### config.mk
export PLATFORM = asap7
export DESIGN_NAME = pd_log
export DESIGN_NICKNAME = d
export VERILOG_FILES = /design/src/rtl/pd_log.sv
export SDC_FILE = /design/constraint.sdc
export NUM_CORES = 1
export LEC_CHECK = 0
export ABC_AREA = 1
export BUFFER_PORTS_ARGS = -buffer_cell BUFx4_ASAP7_75t_R
export CORE_ASPECT_RATIO = 0.5
export CORE_MARGIN = 1
export CORE_UTILIZATION = 51
export CORNER = BC
export CTS_BUF_LIST = BUFx8_ASAP7_75t_R
export DETAILED_ROUTE_END_ITERATION = 16
export PLACE_DENSITY = 0.68
export SLEW_MARGIN = 15
export SYNTH_ARGS = -nofsm -noshare
export SYNTH_HDL_FRONTEND = slang
export SYNTH_SLANG_ARGS = --single-unit
### constraint.sdc
# times in ps, capacitances in fF
create_clock -name clk -period 383 [get_ports clk]
set_clock_uncertainty 20 [all_clocks]
set_input_delay 76.6 -clock clk [delete_from_list [all_inputs] [get_ports clk]]
set_output_delay 76.6 -clock clk [all_outputs]
set_load 1 [all_outputs]
### src/rtl/pd_log.sv
`default_nettype none
// ============================================================================
//  Module   : pd_log
//  Purpose  : Match-address logger for an upstream pattern detector. While
//             collecting, every flagged address is pushed into a small FIFO
//             that a consumer may drain at any time. Once the detector
//             reports it is finished the logger stops accepting matches,
//             waits for the FIFO to empty and then raises done.
//  Ports    : clk        - single clock, rising edge
//             rst_n      - synchronous active-low reset
//             flag       - match strobe, qualifies addr
//             addr[9:0]  - detector address (match address when flag=1)
//             fin        - detector finished (level)
//             out_valid  - head FIFO entry available
//             out_addr   - head FIFO entry, zero when empty
//             out_ready  - consumer accepts head entry
//             match_cnt  - saturating count of flagged matches
//             overflow   - sticky: a match was dropped on a full FIFO
//             done       - finished and fully drained
//  Params   : DEPTH      - FIFO depth, power of two in 2..64
//  Revision : 1.0 - initial release
// ============================================================================
module pd_log #(
    parameter int DEPTH = 16
) (
    input  logic       clk,
    input  logic       rst_n,
    input  logic       flag,
    input  logic [9:0] addr,
    input  logic       fin,
    output logic       out_valid,
    output logic [9:0] out_addr,
    input  logic       out_ready,
    output logic [9:0] match_cnt,
    output logic       overflow,
    output logic       done
);

    localparam int                  c_PTR_W   = $clog2(DEPTH);
    localparam int                  c_OCC_W   = c_PTR_W + 1;
    localparam logic [c_OCC_W-1:0]  c_FULL    = c_OCC_W'(DEPTH);
    localparam logic [9:0]          c_CNT_MAX = 10'd1023;

    typedef enum logic [1:0] {
        ST_COLLECT = 2'd0,
        ST_DRAIN   = 2'd1,
        ST_DONE    = 2'd2
    } state_t;

    // Registered state
    state_t               r_state_q;
    logic [c_PTR_W-1:0]   r_wr_ptr_q;
    logic [c_PTR_W-1:0]   r_rd_ptr_q;
    logic [c_OCC_W-1:0]   r_occ_q;
    logic [9:0]           r_cnt_q;
    logic                 r_ovf_q;
    logic [9:0]           r_mem [DEPTH];

    // Next-state values
    state_t               w_state_d;
    logic [c_PTR_W-1:0]   w_wr_ptr_d;
    logic [c_PTR_W-1:0]   w_rd_ptr_d;
    logic [c_OCC_W-1:0]   w_occ_d;
    logic [9:0]           w_cnt_d;
    logic                 w_ovf_d;

    // Per-edge events
    logic                 w_not_empty;
    logic                 w_full;
    logic                 w_match;
    logic                 w_pop;
    logic                 w_push;
    logic                 w_drop;

    always_comb begin
        w_not_empty = (r_occ_q != '0);
        w_full      = (r_occ_q == c_FULL);
        // Matches only count while collecting; the pop is gated by the
        // registered occupancy so out_ready is ignored on an empty FIFO.
        w_match     = (r_state_q == ST_COLLECT) && flag;
        w_pop       = w_not_empty && out_ready;
        // A full FIFO still accepts a push if the head leaves on the same edge.
        w_push      = w_match && (!w_full || w_pop);
        w_drop      = w_match && w_full && !w_pop;
    end

    always_comb begin
        w_wr_ptr_d = r_wr_ptr_q;
        w_rd_ptr_d = r_rd_ptr_q;
        w_occ_d    = r_occ_q;
        w_cnt_d    = r_cnt_q;
        w_ovf_d    = r_ovf_q | w_drop;
        w_state_d  = r_state_q;

        // Pointers wrap naturally since DEPTH is a power of two.
        if (w_push) begin
            w_wr_ptr_d = r_wr_ptr_q + c_PTR_W'(1);
        end
        if (w_pop) begin
            w_rd_ptr_d = r_rd_ptr_q + c_PTR_W'(1);
        end

        case ({w_push, w_pop})
            2'b10:   w_occ_d = r_occ_q + c_OCC_W'(1);
            2'b01:   w_occ_d = r_occ_q - c_OCC_W'(1);
            default: w_occ_d = r_occ_q;
        endcase

        // Dropped matches are still counted.
        if (w_match && (r_cnt_q != c_CNT_MAX)) begin
            w_cnt_d = r_cnt_q + 10'd1;
        end

        case (r_state_q)
            ST_COLLECT: begin
                if (fin) begin
                    w_state_d = ST_DRAIN;
                end
            end
            ST_DRAIN: begin
                if (!w_not_empty) begin
                    w_state_d = ST_DONE;
                end
            end
            ST_DONE: begin
                w_state_d = ST_DONE;
            end
            default: begin
                w_state_d = ST_COLLECT;
            end
        endcase
    end

    always_ff @(posedge clk) begin
        if (!rst_n) begin
            r_state_q  <= ST_COLLECT;
            r_wr_ptr_q <= '0;
            r_rd_ptr_q <= '0;
            r_occ_q    <= '0;
            r_cnt_q    <= '0;
            r_ovf_q    <= 1'b0;
        end else begin
            r_state_q  <= w_state_d;
            r_wr_ptr_q <= w_wr_ptr_d;
            r_rd_ptr_q <= w_rd_ptr_d;
            r_occ_q    <= w_occ_d;
            r_cnt_q    <= w_cnt_d;
            r_ovf_q    <= w_ovf_d;
        end
    end

    // Storage needs no reset: emptiness is tracked by the occupancy counter
    // and out_addr is forced to zero whenever the FIFO is empty.
    always_ff @(posedge clk) begin
        if (rst_n && w_push) begin
            r_mem[r_wr_ptr_q] <= addr;
        end
    end

    assign out_valid = w_not_empty;
    assign out_addr  = w_not_empty ? r_mem[r_rd_ptr_q] : 10'd0;
    assign match_cnt = r_cnt_q;
    assign overflow  = r_ovf_q;
    assign done      = (r_state_q == ST_DONE);

endmodule
`default_nettype wire

-- Word level (Yosys, flattened, before mapping)
Memory sizes are Yosys's and may differ from the RTL's. A register that Yosys moved wholly into a read port is not among the register bits.
Cells that the tools add are included.
- bits of input ports: 15
- word-level logic and storage cells: 44
- memories kept: 1
- bits in registers: 26
- RAM bits: 160
- memory list (memory ; depth ; width ; read ports ; clocked after memory_dff ; wr ports ; RTL line ; source):
    r_mem ; 16 ; 10 ; 1 ; 1 ; 1 ; 57 ; logic [9:0] r_mem [DEPTH];
- add/sub/neg operators: 5
- muxes and demuxes: 9
- bitwise operators: 1
- equal/unequal tests: 8
- reduce and logical (&&, ||, !) cells: 14
- operators with widths (cell ; count):
    10-bit by 1-bit adder with 10-bit output, second input constant ; 1
    10-bit 2-to-1 mux ; 1
    10-bit inequality test, second input constant ; 1
    5-bit case mux with 2 select lines ; 1
    4-bit by 1-bit adder with 4-bit output, second input constant ; 2
    4-bit 2-to-1 mux ; 2
    1-bit logical AND ; 7
    2-bit case mux with 3 select lines ; 1
    5-bit by 1-bit adder with 5-bit output, second input constant ; 1
    5-bit == test, second input constant ; 1
    5-bit nonzero test ; 1
    5-bit by 1-bit subtractor with 5-bit output, second input constant ; 1
    2-bit by 1-bit == test with 1-bit output, second input constant ; 2
    2-bit == test, second input constant ; 2
    2-bit 2-to-1 mux ; 2
    2-bit inequality test, second input constant ; 2
    1-bit logical NOT ; 2
    2-bit logical NOT ; 1
    1-bit 2-to-1 mux ; 2
    2-bit AND reduction ; 1
    2-bit nonzero test ; 1
    1-bit logical OR ; 1
    1-bit OR ; 1

-- Logic depth before layout (Yosys ltp)
Gate-level depths: netlist of the first run.
- depth after elaboration: 7
- gate-level depth with buffers: 13
- gate-level depth less buffers: 13

-- Worst setup path before layout of the first run
OpenSTA, ideal clock, no wires.
- kind: input -> register
- from: in flag
- to: reg r_occ_q[3]
- required time: 347.6 ps
- path slack: 61.0 ps
- arrival: 286.5 ps
- path buffers: 0
- stages: 11
- cell sequence: NAND3x2 AOI21x1 NOR2x1 FAx1 INVx1 FAx1 INVx1 NAND2x1 OAI21x1 AND2x2 NOR2x1
- longest elaborated chain between the ends: 4
- elaborated cells on any way between the ends: 6
- those cells by class: eq/ne (2); mux (1); reduce/logical (3)
- ends and longest elaborated chain (item ; RTL line ; source):
    from (decl) ; 28 ; input logic flag,
    1-bit logical AND * ; 80 ; w_match = (r_state_q == ST_COLLECT) && flag;
    1-bit logical AND * ; 83 ; w_push = w_match && (!w_full || w_pop);
    2-bit by 1-bit == test with 1-bit output or 2-bit == test (tied branches) ; 103 ; case ({w_push, w_pop})
    5-bit case mux with 2 select lines or 2-bit nonzero test (tied branches) ; -- ;
    to (signal assigned) ; 146 ; r_occ_q <= w_occ_d;
    to (decl) ; 54 ; logic [c_OCC_W-1:0] r_occ_q;
Mark *: on every way between the ends. The rest lies on a longest branch, timed or not.
A chain may end at the register's enable or synchronous reset.

==> results.py, run 1 <==
metrics = {
    "placement": {
        "io_buffers": 37,
        "dpl.hpwl_um": 1880,
        "gp_congestion": 0.543,
        "dp.cells": 1250,
    },
    "clock_tree": {
        "tritoncts.num_buffers": 17,
        "cts_tree": "done",
        "cts_max_path_buffers": 2,
        "insertion_delay_ps": 51,
        "cts_sinks": 190,
        "cts_setup_buffers": 0,
        "hold_buffers": 0,
        "htree_levels": 4,
        "cts_root_buf": "BUFx8",
        "cts.reportedPaths.clkPinSlew_ps": 15,
        "cts_resized": 0,
    },
    "floorplan": {
        "io_pins": 38,
        "die_w_um": 26.1,
        "coreArea_sq_um": 285,
        "placementRows": 44,
        "start_util_pct": 51.8,
        "die_area_sq_um": 366,
        "die_height_um": 14.0,
    },
    "run_status": {
        "outcome": "finished clean",
    },
    "power_and_ir_drop": {
        "p_per_area_mw_per_mm2": 16700,
        "power.switching_mw": 0.913,
        "irDropWorstVdd_mv": 5.37,
        "swShare_pct": 35.7,
        "p_comb_share_pct": 39.1,
        "pwr-share-clk_pct": 21.6,
        "leakage_nw": 95.4,
        "seq_power_share_pct": 39.3,
        "p_int_mw": 1.64,
    },
    "worst_setup_path": {
        "cpLargestDelayFamily": "buffers and inverters",
        "cp_data_required_time_ps": 286,
        "cp_data_arrival_time_ps": 270,
        "cp_max_fo": 38,
        "cp_slowest_stage_delay_ps": 43,
        "worst-path-buf-inv": 3,
        "rr_endpoint": "r_mem[4][5]",
        "r2r_start": "r_state_q[1]",
        "cpMaxStageDelayCell": "DFFHQNx1",
        "path_class": "reg2out",
        "path_cells": "INVx2, BUFx6f, AO21x1, AO21x1, AOI21x1, OAI21x1, AOI21x1, BUFx4",
        "worst-r2r-setup-slack_ps": 67,
        "critPathLaunchType": "flop",
        "endpoint_kind": "output pin",
        "r2r_cells": 8,
    },
    "global_route": {
        "grt_max_degree": 42,
        "grtUsageTotal_pct": 9.91,
        "grt_pass1_vias": 9265,
        "grt.overflow.total": 0,
        "grt_pass1_wl_um": 4610,
    },
    "timing": {
        "relSlewSlack_pct": 54.0,
        "max_freq_ghz": 2.73,
        "setup_viol": 0,
        "fin_crit_sh_pct": 95.6,
        "rsz0062_at_grt": "false",
        "worst_pin_slew_ps": 147,
        "setup_tns_ps": 0,
        "fin_crit_ps": 366,
        "slew_violations": 0,
        "hold_viol": 0,
    },
    "logic_synthesis": {
        "netlist_area_sq_um": 148,
        "netlist_instances": 1198,
        "yosys.area.top_type": "DFFHQNx1",
        "syn_avg_cell_area_sq_um": 0.123,
        "synthTopCellsByArea": "DFFHQNx1 (37%), OAI21x1 (12%), AOI21x1 (12%)",
        "ys_ff_latch": 190,
        "ys_types": 25,
        "syn_nets": 1215,
        "synth_top_area_share_pct": 37.5,
        "yosys_warnings": 1,
        "yosysSeqAreaShare_pct": 37.5,
    },
    "final_layout": {
        "drive_gt1_share_pct": 11.5,
        "insertedDiodeCount": 0,
        "nets": 1198,
        "area_growth_pct": 3.77,
        "fin_cells": 1282,
        "fillCellCount": 1477,
    },
    "routing": {
        "drc": 0,
        "drtAntennaViolNets": 0,
        "drt_iter0_drc": 171,
        "avgRoutedWirePerCell_um": 2.26,
        "wl_um": 2900,
        "routed_via_density": 7.81,
        "dr.pass1.iters": 4,
        "num_vias": 10000,
    },
    "min_path": {
        "hp-class": "reg2reg",
        "holdCritStartpoint": "r_occ_q[1]",
        "hold_path_end": "r_occ_q[1]",
        "hold_depth": 1,
    },
    "run": {
        "drv_cap": 0,
    },
}
==> how the worst max path moves through the flow <==
stage	cells past startpoint	endpoint
floorplan	11	r_occ_q[3]
global placement	9	r_mem[4][0]
detailed placement	9	r_mem[4][5]
CTS	8	out_addr[8]
global route	8	out_addr[8]
finish	8	out_addr[8]
==> through the flow <==
stage	util, %	setup WS [ps]	hold slack [ps]	area [sq um]	total power, mW
after floorplan	-	61.0	17.6	148	1.87
after global placement	52.1	50.8	19.0	149	2.02
after detailed placement	52.1	48.0	19.5	149	2.03
after CTS	53.8	19.9	19.8	153	2.56
after global routing	53.8	3.02	21.1	153	2.63
final	53.8	16.7	19.6	153	2.56
==> registers in the layout, summed over array words and instances, names as in the netlist, named ones only <==
name / cells
match_cnt: 10
overflow: 1
r_mem: 160
r_occ_q: 5
r_rd_ptr_q: 4
r_state_q: 2
r_wr_ptr_q: 4
==> cell families (layout without fill, tap and decap cells) <==
| group | Yosys count | count (layout) | share of synthesized area [%] |
|---|---|---|---|
| buffers and inverters | 243 | 239 | 9.99 |
| DFF | 190 | 190 | 37.5 |
| adders and majority gates | 2 | 2 | 0.276 |
| and+or+nand+nor | 263 | 263 | 16.3 |
| AOI/OAI and AO/OA | 493 | 493 | 35.2 |
| xor gates and xnor gates | 7 | 7 | 0.759 |
==> metal layers <==
| metal | wire [um] | up-vias | share of wire, % | GRT usage (%) |
|---|---|---|---|---|
| M7 | 0 | - | 0 | 0 |
| M6 | 0 | 0 | 0 | 0 |
| M5 | 42 | 0 | 1.5 | 1.86 |
| M4 | 227 | 47 | 7.8 | 2.43 |
| M3 | 1410 | 449 | 49 | 20.0 |
| M2 | 1210 | 5606 | 42 | 23.7 |
| M1 | - | 3913 | - | - |
==> cell type report <==
class                      instances  area, sq um  share of cell area, %
timing repair buffer              63         6.58                   4.28
inverter                         144         6.31                   4.11
multi-input combinational        765         77.9                   50.8
tap                               88         2.57                   1.67
sequential                       190         55.4                   36.1
clock buffer                      24         4.20                   2.74
clock inverter                     8        0.467                  0.304
==> Yosys cell counts, drive strengths merged <==
cell type,n
DFFHQN,190
AO21,183
OAI21,155
AOI21,146
INV,144
NOR2,111
BUF,99
AND3,87
NAND2,49
AND2,10
OA21,6
XOR2,5
NAND3,3
FA,2
OA211,2
OR3,2
XNOR2,2
AOI211,1
OR4,1
==> power groups by stage <==
stage	clock network (mW)	logic (mW)	registers (mW)
floorplan	0	0.844	1.02
finish	0.553	1.00	1.00
global route	0.578	1.04	1.01
global placement	0	0.988	1.03
CTS	0.557	0.999	1.00
detailed placement	0	0.997	1.03
==> layout by cell type, fill, tap and decap left out, types with 2 or more instances in the layout <==
cell,netlist,routed
AND2x2,10,10
AND3x1,87,85
AND3x2,0,2
AO21x1,183,183
AOI21x1,146,146
BUFx3,28,17
BUFx4,4,37
BUFx6f,10,9
BUFx8,0,24
DFFHQNx1,190,189
FAx1,2,2
INVx1,144,146
INVx2,0,4
NAND2x1,39,39
NAND2x2,10,10
NAND3x1,2,2
NOR2x1,109,106
NOR2x2,2,5
OA211x2,2,2
OA21x2,6,6
OAI21x1,155,155
OR3x1,2,2
XNOR2x2,2,2
XOR2x2,5,5
(Power assumes the default switching activity.)
==> inputs of run 2 (changes only) <==
- ABC_AREA: 1 -> 0
==> results.py, run 2 <==
metrics = {
    "run_status": {
        "outcome": "finished clean",
    },
    "timing": {
        "relSlewSlack_pct": 1.58,
        "slew_violations": 0,
        "worst_pin_slew_ps": 315,
        "setup_viol": 0,
        "whs_ps": 19.9,
        "fin_crit_sh_pct": 95.5,
        "worst_slack_ps": 17.3,
        "setup_tns_ps": 0,
        "hold_viol": 0,
        "fin_crit_ps": 366,
        "rsz0062_at_grt": "false",
        "max_freq_ghz": 2.73,
    },
    "worst_setup_path": {
        "worst-r2r-setup-slack_ps": 68,
        "path_cells": "BUFx3, OA211x2, OA33x2, AND3x1, BUFx4",
        "endpoint_kind": "output pin",
        "cp_data_required_time_ps": 286,
        "cpMaxStageDelayCell": "DFFHQNx3",
        "worst-path-buf-inv": 2,
        "cp_slowest_stage_delay_ps": 56,
        "rr_endpoint": "r_occ_q[3]",
        "critPathLaunchType": "flop",
        "cp_max_fo": 44,
        "r2r_cells": 9,
        "r2r_start": "r_occ_q[2]",
        "path_class": "reg2out",
        "cpLargestDelayFamily": "compound AO/OA/AOI/OAI gates",
        "cp_data_arrival_time_ps": 269,
    },
    "min_path": {
        "hold_depth": 1,
        "hp-class": "reg2reg",
        "holdCritStartpoint": "match_cnt[5]",
        "hold_path_end": "match_cnt[5]",
    },
    "logic_synthesis": {
        "synth-main-ff-cell": "DFFHQNx1",
        "syn_avg_cell_area_sq_um": 0.122,
        "ys_ff_latch": 190,
        "yosys.area.top_type": "DFFHQNx1",
        "yosysSeqAreaShare_pct": 40.4,
        "synth_most_common_cell": "DFFHQNx1",
        "syn_nets": 1144,
        "ys_types": 30,
        "netlist_instances": 1127,
        "yosys-top-cells-count": "DFFHQNx1 (190), INVx1 (186), AO21x1 (111)",
        "yosys_warnings": 1,
        "netlist_area_sq_um": 137,
        "synthTopCellsByArea": "DFFHQNx1 (40%), AND4x1 (7.5%), OA211x2 (7.2%)",
        "synth_top_area_share_pct": 40.4,
        "async_flop_share_pct": 0,
    },
    "placement": {
        "dpl.hpwl_um": 1920,
        "post-place-ws_ps": 43.5,
        "dp.cells": 1165,
        "postPlaceCellArea_sq_um": 138,
        "gp_congestion": 0.568,
        "io_buffers": 37,
    },
    "global_route": {
        "grt_pass1_wl_um": 4550,
        "grtUsageTotal_pct": 10.4,
        "grt_pass1_vias": 8728,
        "grt.overflow.total": 0,
        "grt_max_degree": 145,
    },
    "power_and_ir_drop": {
        "leakage_nw": 95.8,
        "p_per_area_mw_per_mm2": 16900,
        "irDropWorstVdd_mv": 6.11,
        "power.total_mw": 2.41,
    },
    "floorplan": {
        "placementRows": 42,
        "start_util_pct": 52.3,
        "io_pins": 38,
        "die_area_sq_um": 342,
        "coreArea_sq_um": 262,
        "die_height_um": 13.6,
        "die_w_um": 25.2,
    },
    "final_layout": {
        "nets": 1117,
        "fin_cells": 1197,
        "fin_area_sq_um": 142,
        "top_register": "r_mem",
        "finish.utilization_pct": 54.2,
        "area_growth_pct": 3.78,
        "layout_common_cells": "INVx1 (188), DFFHQNx1 (188), AO21x1 (111)",
        "insertedDiodeCount": 0,
        "drive_gt1_share_pct": 26.5,
        "largest_register_ffs": 160,
    },
    "routing": {
        "wl_um": 2900,
        "avgRoutedWirePerCell_um": 2.42,
        "drtAntennaViolNets": 0,
        "routed_via_density": 8.28,
        "dr_wl_m3_um": 1310,
        "dr.pass1.iters": 4,
        "m4_length_um": 310,
        "num_vias": 9917,
        "drc": 0,
        "drt-m2-wl_um": 1220,
        "drt_iter0_drc": 352,
    },
    "clock_tree": {
        "cts_sinks": 190,
        "hold_buffers": 0,
        "cts_resized": 0,
        "cts_tree": "done",
        "cts_setup_buffers": 0,
        "cts_root_buf": "BUFx8",
        "htree_levels": 4,
        "cts_max_path_buffers": 2,
        "tritoncts.num_buffers": 17,
        "cts.reportedPaths.clkPinSlew_ps": 14,
        "insertion_delay_ps": 50,
    },
    "run": {
        "drv_cap": 0,
    },
}
run 2: layout make-up:
type / instances / area (sq um)
clock buffers: 21 / 3.67
clock inverters: 11 / 0.816
fillers: 1357 / 120
inverters: 186 / 8.14
multi-input cells: 641 / 65.3
flip-flops and latches: 190 / 55.4
well taps: 84 / 2.45
repair buffers: 64 / 6.31
run 2: report_power, final:
group          total (mW)  leakage (nW)  switching, mW  internal [mW]
Combinational       0.874          60.8          0.467          0.406
Sequential          0.998          31.2         0.0690          0.929
Clock               0.535          3.75          0.274          0.261
Total                2.41          95.8          0.810           1.60
run 2: worst max-delay path by stage:
stage                     from          end  slack (ps)  cells past startpoint
after floorplan           flag   r_occ_q[3]          77                      9
after global placement    flag   r_occ_q[3]          50                     10
after detailed placement  flag   r_occ_q[3]          44                     10
after CTS                 flop  out_addr[7]          21                      5
after global routing      flop  out_addr[8]          15                      5
final                     flop  out_addr[8]          17                      5
run 2: cell families after synthesis:
group,share of synthesized area (%)
buf+inv,11.9
fa+ha+maj,0.298
simple gates,23.6
flops,40.4
compound gates,23.2
xor+xnor,0.585
run 2: worst register-to-register path: cells and delay by family (launching register included):
kind	cells	stage delay [ps]
buffers and inverters	2	43
AOI/OAI and AO/OA	3	57
DFF	1	53
and+or+nand+nor	2	75
adders and majority gates	2	66
run 2: per-layer routing:
layer  track usage, %  share of wire (%)  vias up
M4               2.40                 11       48
M1                  -                  -     3883
M7                  0                  0        -
M6                  0                  0        0
M3               19.5                 45      628
M2               26.3                 42     5358
M5               2.50                2.0        0
==> inputs of run 3 (changes only) <==
- CORE_MARGIN: 1 -> 2.5
==> results.py, run 3 (same netlist as run 2, synthesis figures left out) <==
metrics = {
    "run_status": {
        "outcome": "finished with violations",
        "violations": "slew limit",
    },
    "final_layout": {
        "top_register": "r_mem",
        "regArea_sq_um": 55.4,
        "multi_input_area_sq_um": 65.3,
        "largest_register_ffs": 160,
        "finish.utilization_pct": 54.3,
        "fin_cells": 1196,
        "layout_common_cells": "INVx1 (188), DFFHQNx1 (188), AO21x1 (111)",
        "area_growth_pct": 3.86,
        "drive_gt1_share_pct": 26.4,
        "nets": 1116,
        "fillCellCount": 1364,
        "insertedDiodeCount": 0,
        "fin_area_sq_um": 142,
    },
    "worst_setup_path": {
        "worst-r2r-setup-slack_ps": 63,
        "cpMaxStageDelayCell": "INVx1",
        "cp_data_required_time_ps": 286,
        "cp_slowest_stage_delay_ps": 42,
        "cp_max_fo": 21,
        "path_class": "reg2out",
        "path_cells": "INVx1, BUFx6f, OA211x2, OA33x2, AND3x1, BUFx4",
        "r2r_cells": 9,
        "r2r_start": "r_occ_q[2]",
        "critPathLaunchType": "flop",
        "cpLargestDelayFamily": "buffers and inverters",
        "worst-path-buf-inv": 3,
        "rr_endpoint": "r_occ_q[3]",
        "endpoint_kind": "output pin",
        "cp_data_arrival_time_ps": 273,
    },
    "routing": {
        "drc": 0,
        "routed_via_density": 8.60,
        "dr.pass1.iters": 4,
        "avgRoutedWirePerCell_um": 2.67,
        "drt_iter0_drc": 368,
        "wl_um": 3200,
        "num_vias": 10300,
        "drtAntennaViolNets": 0,
    },
    "placement": {
        "post-place-ws_ps": 43.7,
        "dp.cells": 1164,
        "gp_congestion": 0.556,
        "io_buffers": 37,
        "dpl.hpwl_um": 2020,
        "postPlaceCellArea_sq_um": 138,
    },
    "timing": {
        "setup_tns_ps": 0,
        "fin_crit_ps": 369,
        "hold_viol": 0,
        "worst_slack_ps": 13.7,
        "slew_violations": 66,
        "whs_ps": 19.1,
        "relSlewSlack_pct": -7.03,
        "worst_pin_slew_ps": 343,
        "fin_crit_sh_pct": 96.4,
        "rsz0062_at_grt": "false",
        "max_freq_ghz": 2.71,
        "setup_viol": 0,
    },
    "floorplan": {
        "io_pins": 38,
        "coreArea_sq_um": 262,
        "die_w_um": 28.2,
        "die_height_um": 16.6,
        "placementRows": 42,
        "die_area_sq_um": 467,
        "start_util_pct": 52.3,
    },
    "min_path": {
        "hold_path_end": "match_cnt[5]",
        "holdCritStartpoint": "match_cnt[5]",
        "hold_depth": 1,
        "hp-class": "reg2reg",
    },
    "power_and_ir_drop": {
        "irDropWorstVdd_mv": 6.24,
        "power.switching_mw": 0.805,
        "power.total_mw": 2.42,
        "p_comb_share_pct": 36.0,
        "leakage_nw": 96.2,
        "swShare_pct": 33.2,
        "pwr-share-clk_pct": 22.6,
        "p_int_mw": 1.62,
        "p_per_area_mw_per_mm2": 17000,
        "seq_power_share_pct": 41.4,
    },
    "clock_tree": {
        "tritoncts.num_buffers": 17,
        "htree_levels": 4,
        "cts_root_buf": "BUFx8",
        "cts_max_path_buffers": 2,
        "hold_buffers": 0,
        "cts_setup_buffers": 0,
        "cts_tree": "done",
        "cts_sinks": 190,
        "cts.reportedPaths.clkPinSlew_ps": 14,
        "cts_resized": 0,
        "insertion_delay_ps": 51,
    },
    "global_route": {
        "grt_use_m3_pct": 14.8,
        "grt_max_degree": 145,
        "use_m2_pct": 19.3,
        "use_m4_pct": 2.93,
        "grt.overflow.total": 0,
        "grt_pass1_wl_um": 4850,
        "grtUsageTotal_pct": 8.05,
        "grt_pass1_vias": 9150,
        "grt-busiest-layer": "M2",
    },
    "run": {
        "drv_cap": 0,
    },
}
-- run 3: cell types whose count changed in the layout (fill, tap and decap cells not counted), sizes merged --
cell	delta
BUF	+2
INV	-3
-- run 3: routing by layer --
layer  wire (um)  up-vias
M1             -     3881
M2          1260     5646
M3          1450      701
M4           393       58
M5            90        2
M6             0        0
M7             0        -
-- run 3: layout make-up --
type | instances | share of cell area [%]
multi-input combinational | 641 | 45.9
sequential | 190 | 39.0
inverter | 186 | 5.72
timing repair buffer | 63 | 4.42
clock buffer | 24 | 2.95
tap | 84 | 1.72
clock inverter | 8 | 0.307
-- run 3: how the worst max path moves through the flow --
stage	depth (start not counted)	startpoint	slack, ps	end
after floorplan	9	flag	77	r_occ_q[3]
after global placement	10	flag	49	r_occ_q[3]
after detailed placement	10	flag	44	r_occ_q[3]
after CTS	6	flop	18	out_addr[4]
after global routing	6	flop	9	out_addr[4]
final	6	flop	14	out_addr[4]
-- run 3: power groups by stage --
stage	Combinational, mW	Sequential, mW	Clock [mW]
global placement	0.862	1.03	0
floorplan	0.719	1.02	0
CTS	0.870	1.00	0.550
global route	0.905	1.01	0.573
detailed placement	0.867	1.03	0
finish	0.873	1.00	0.548
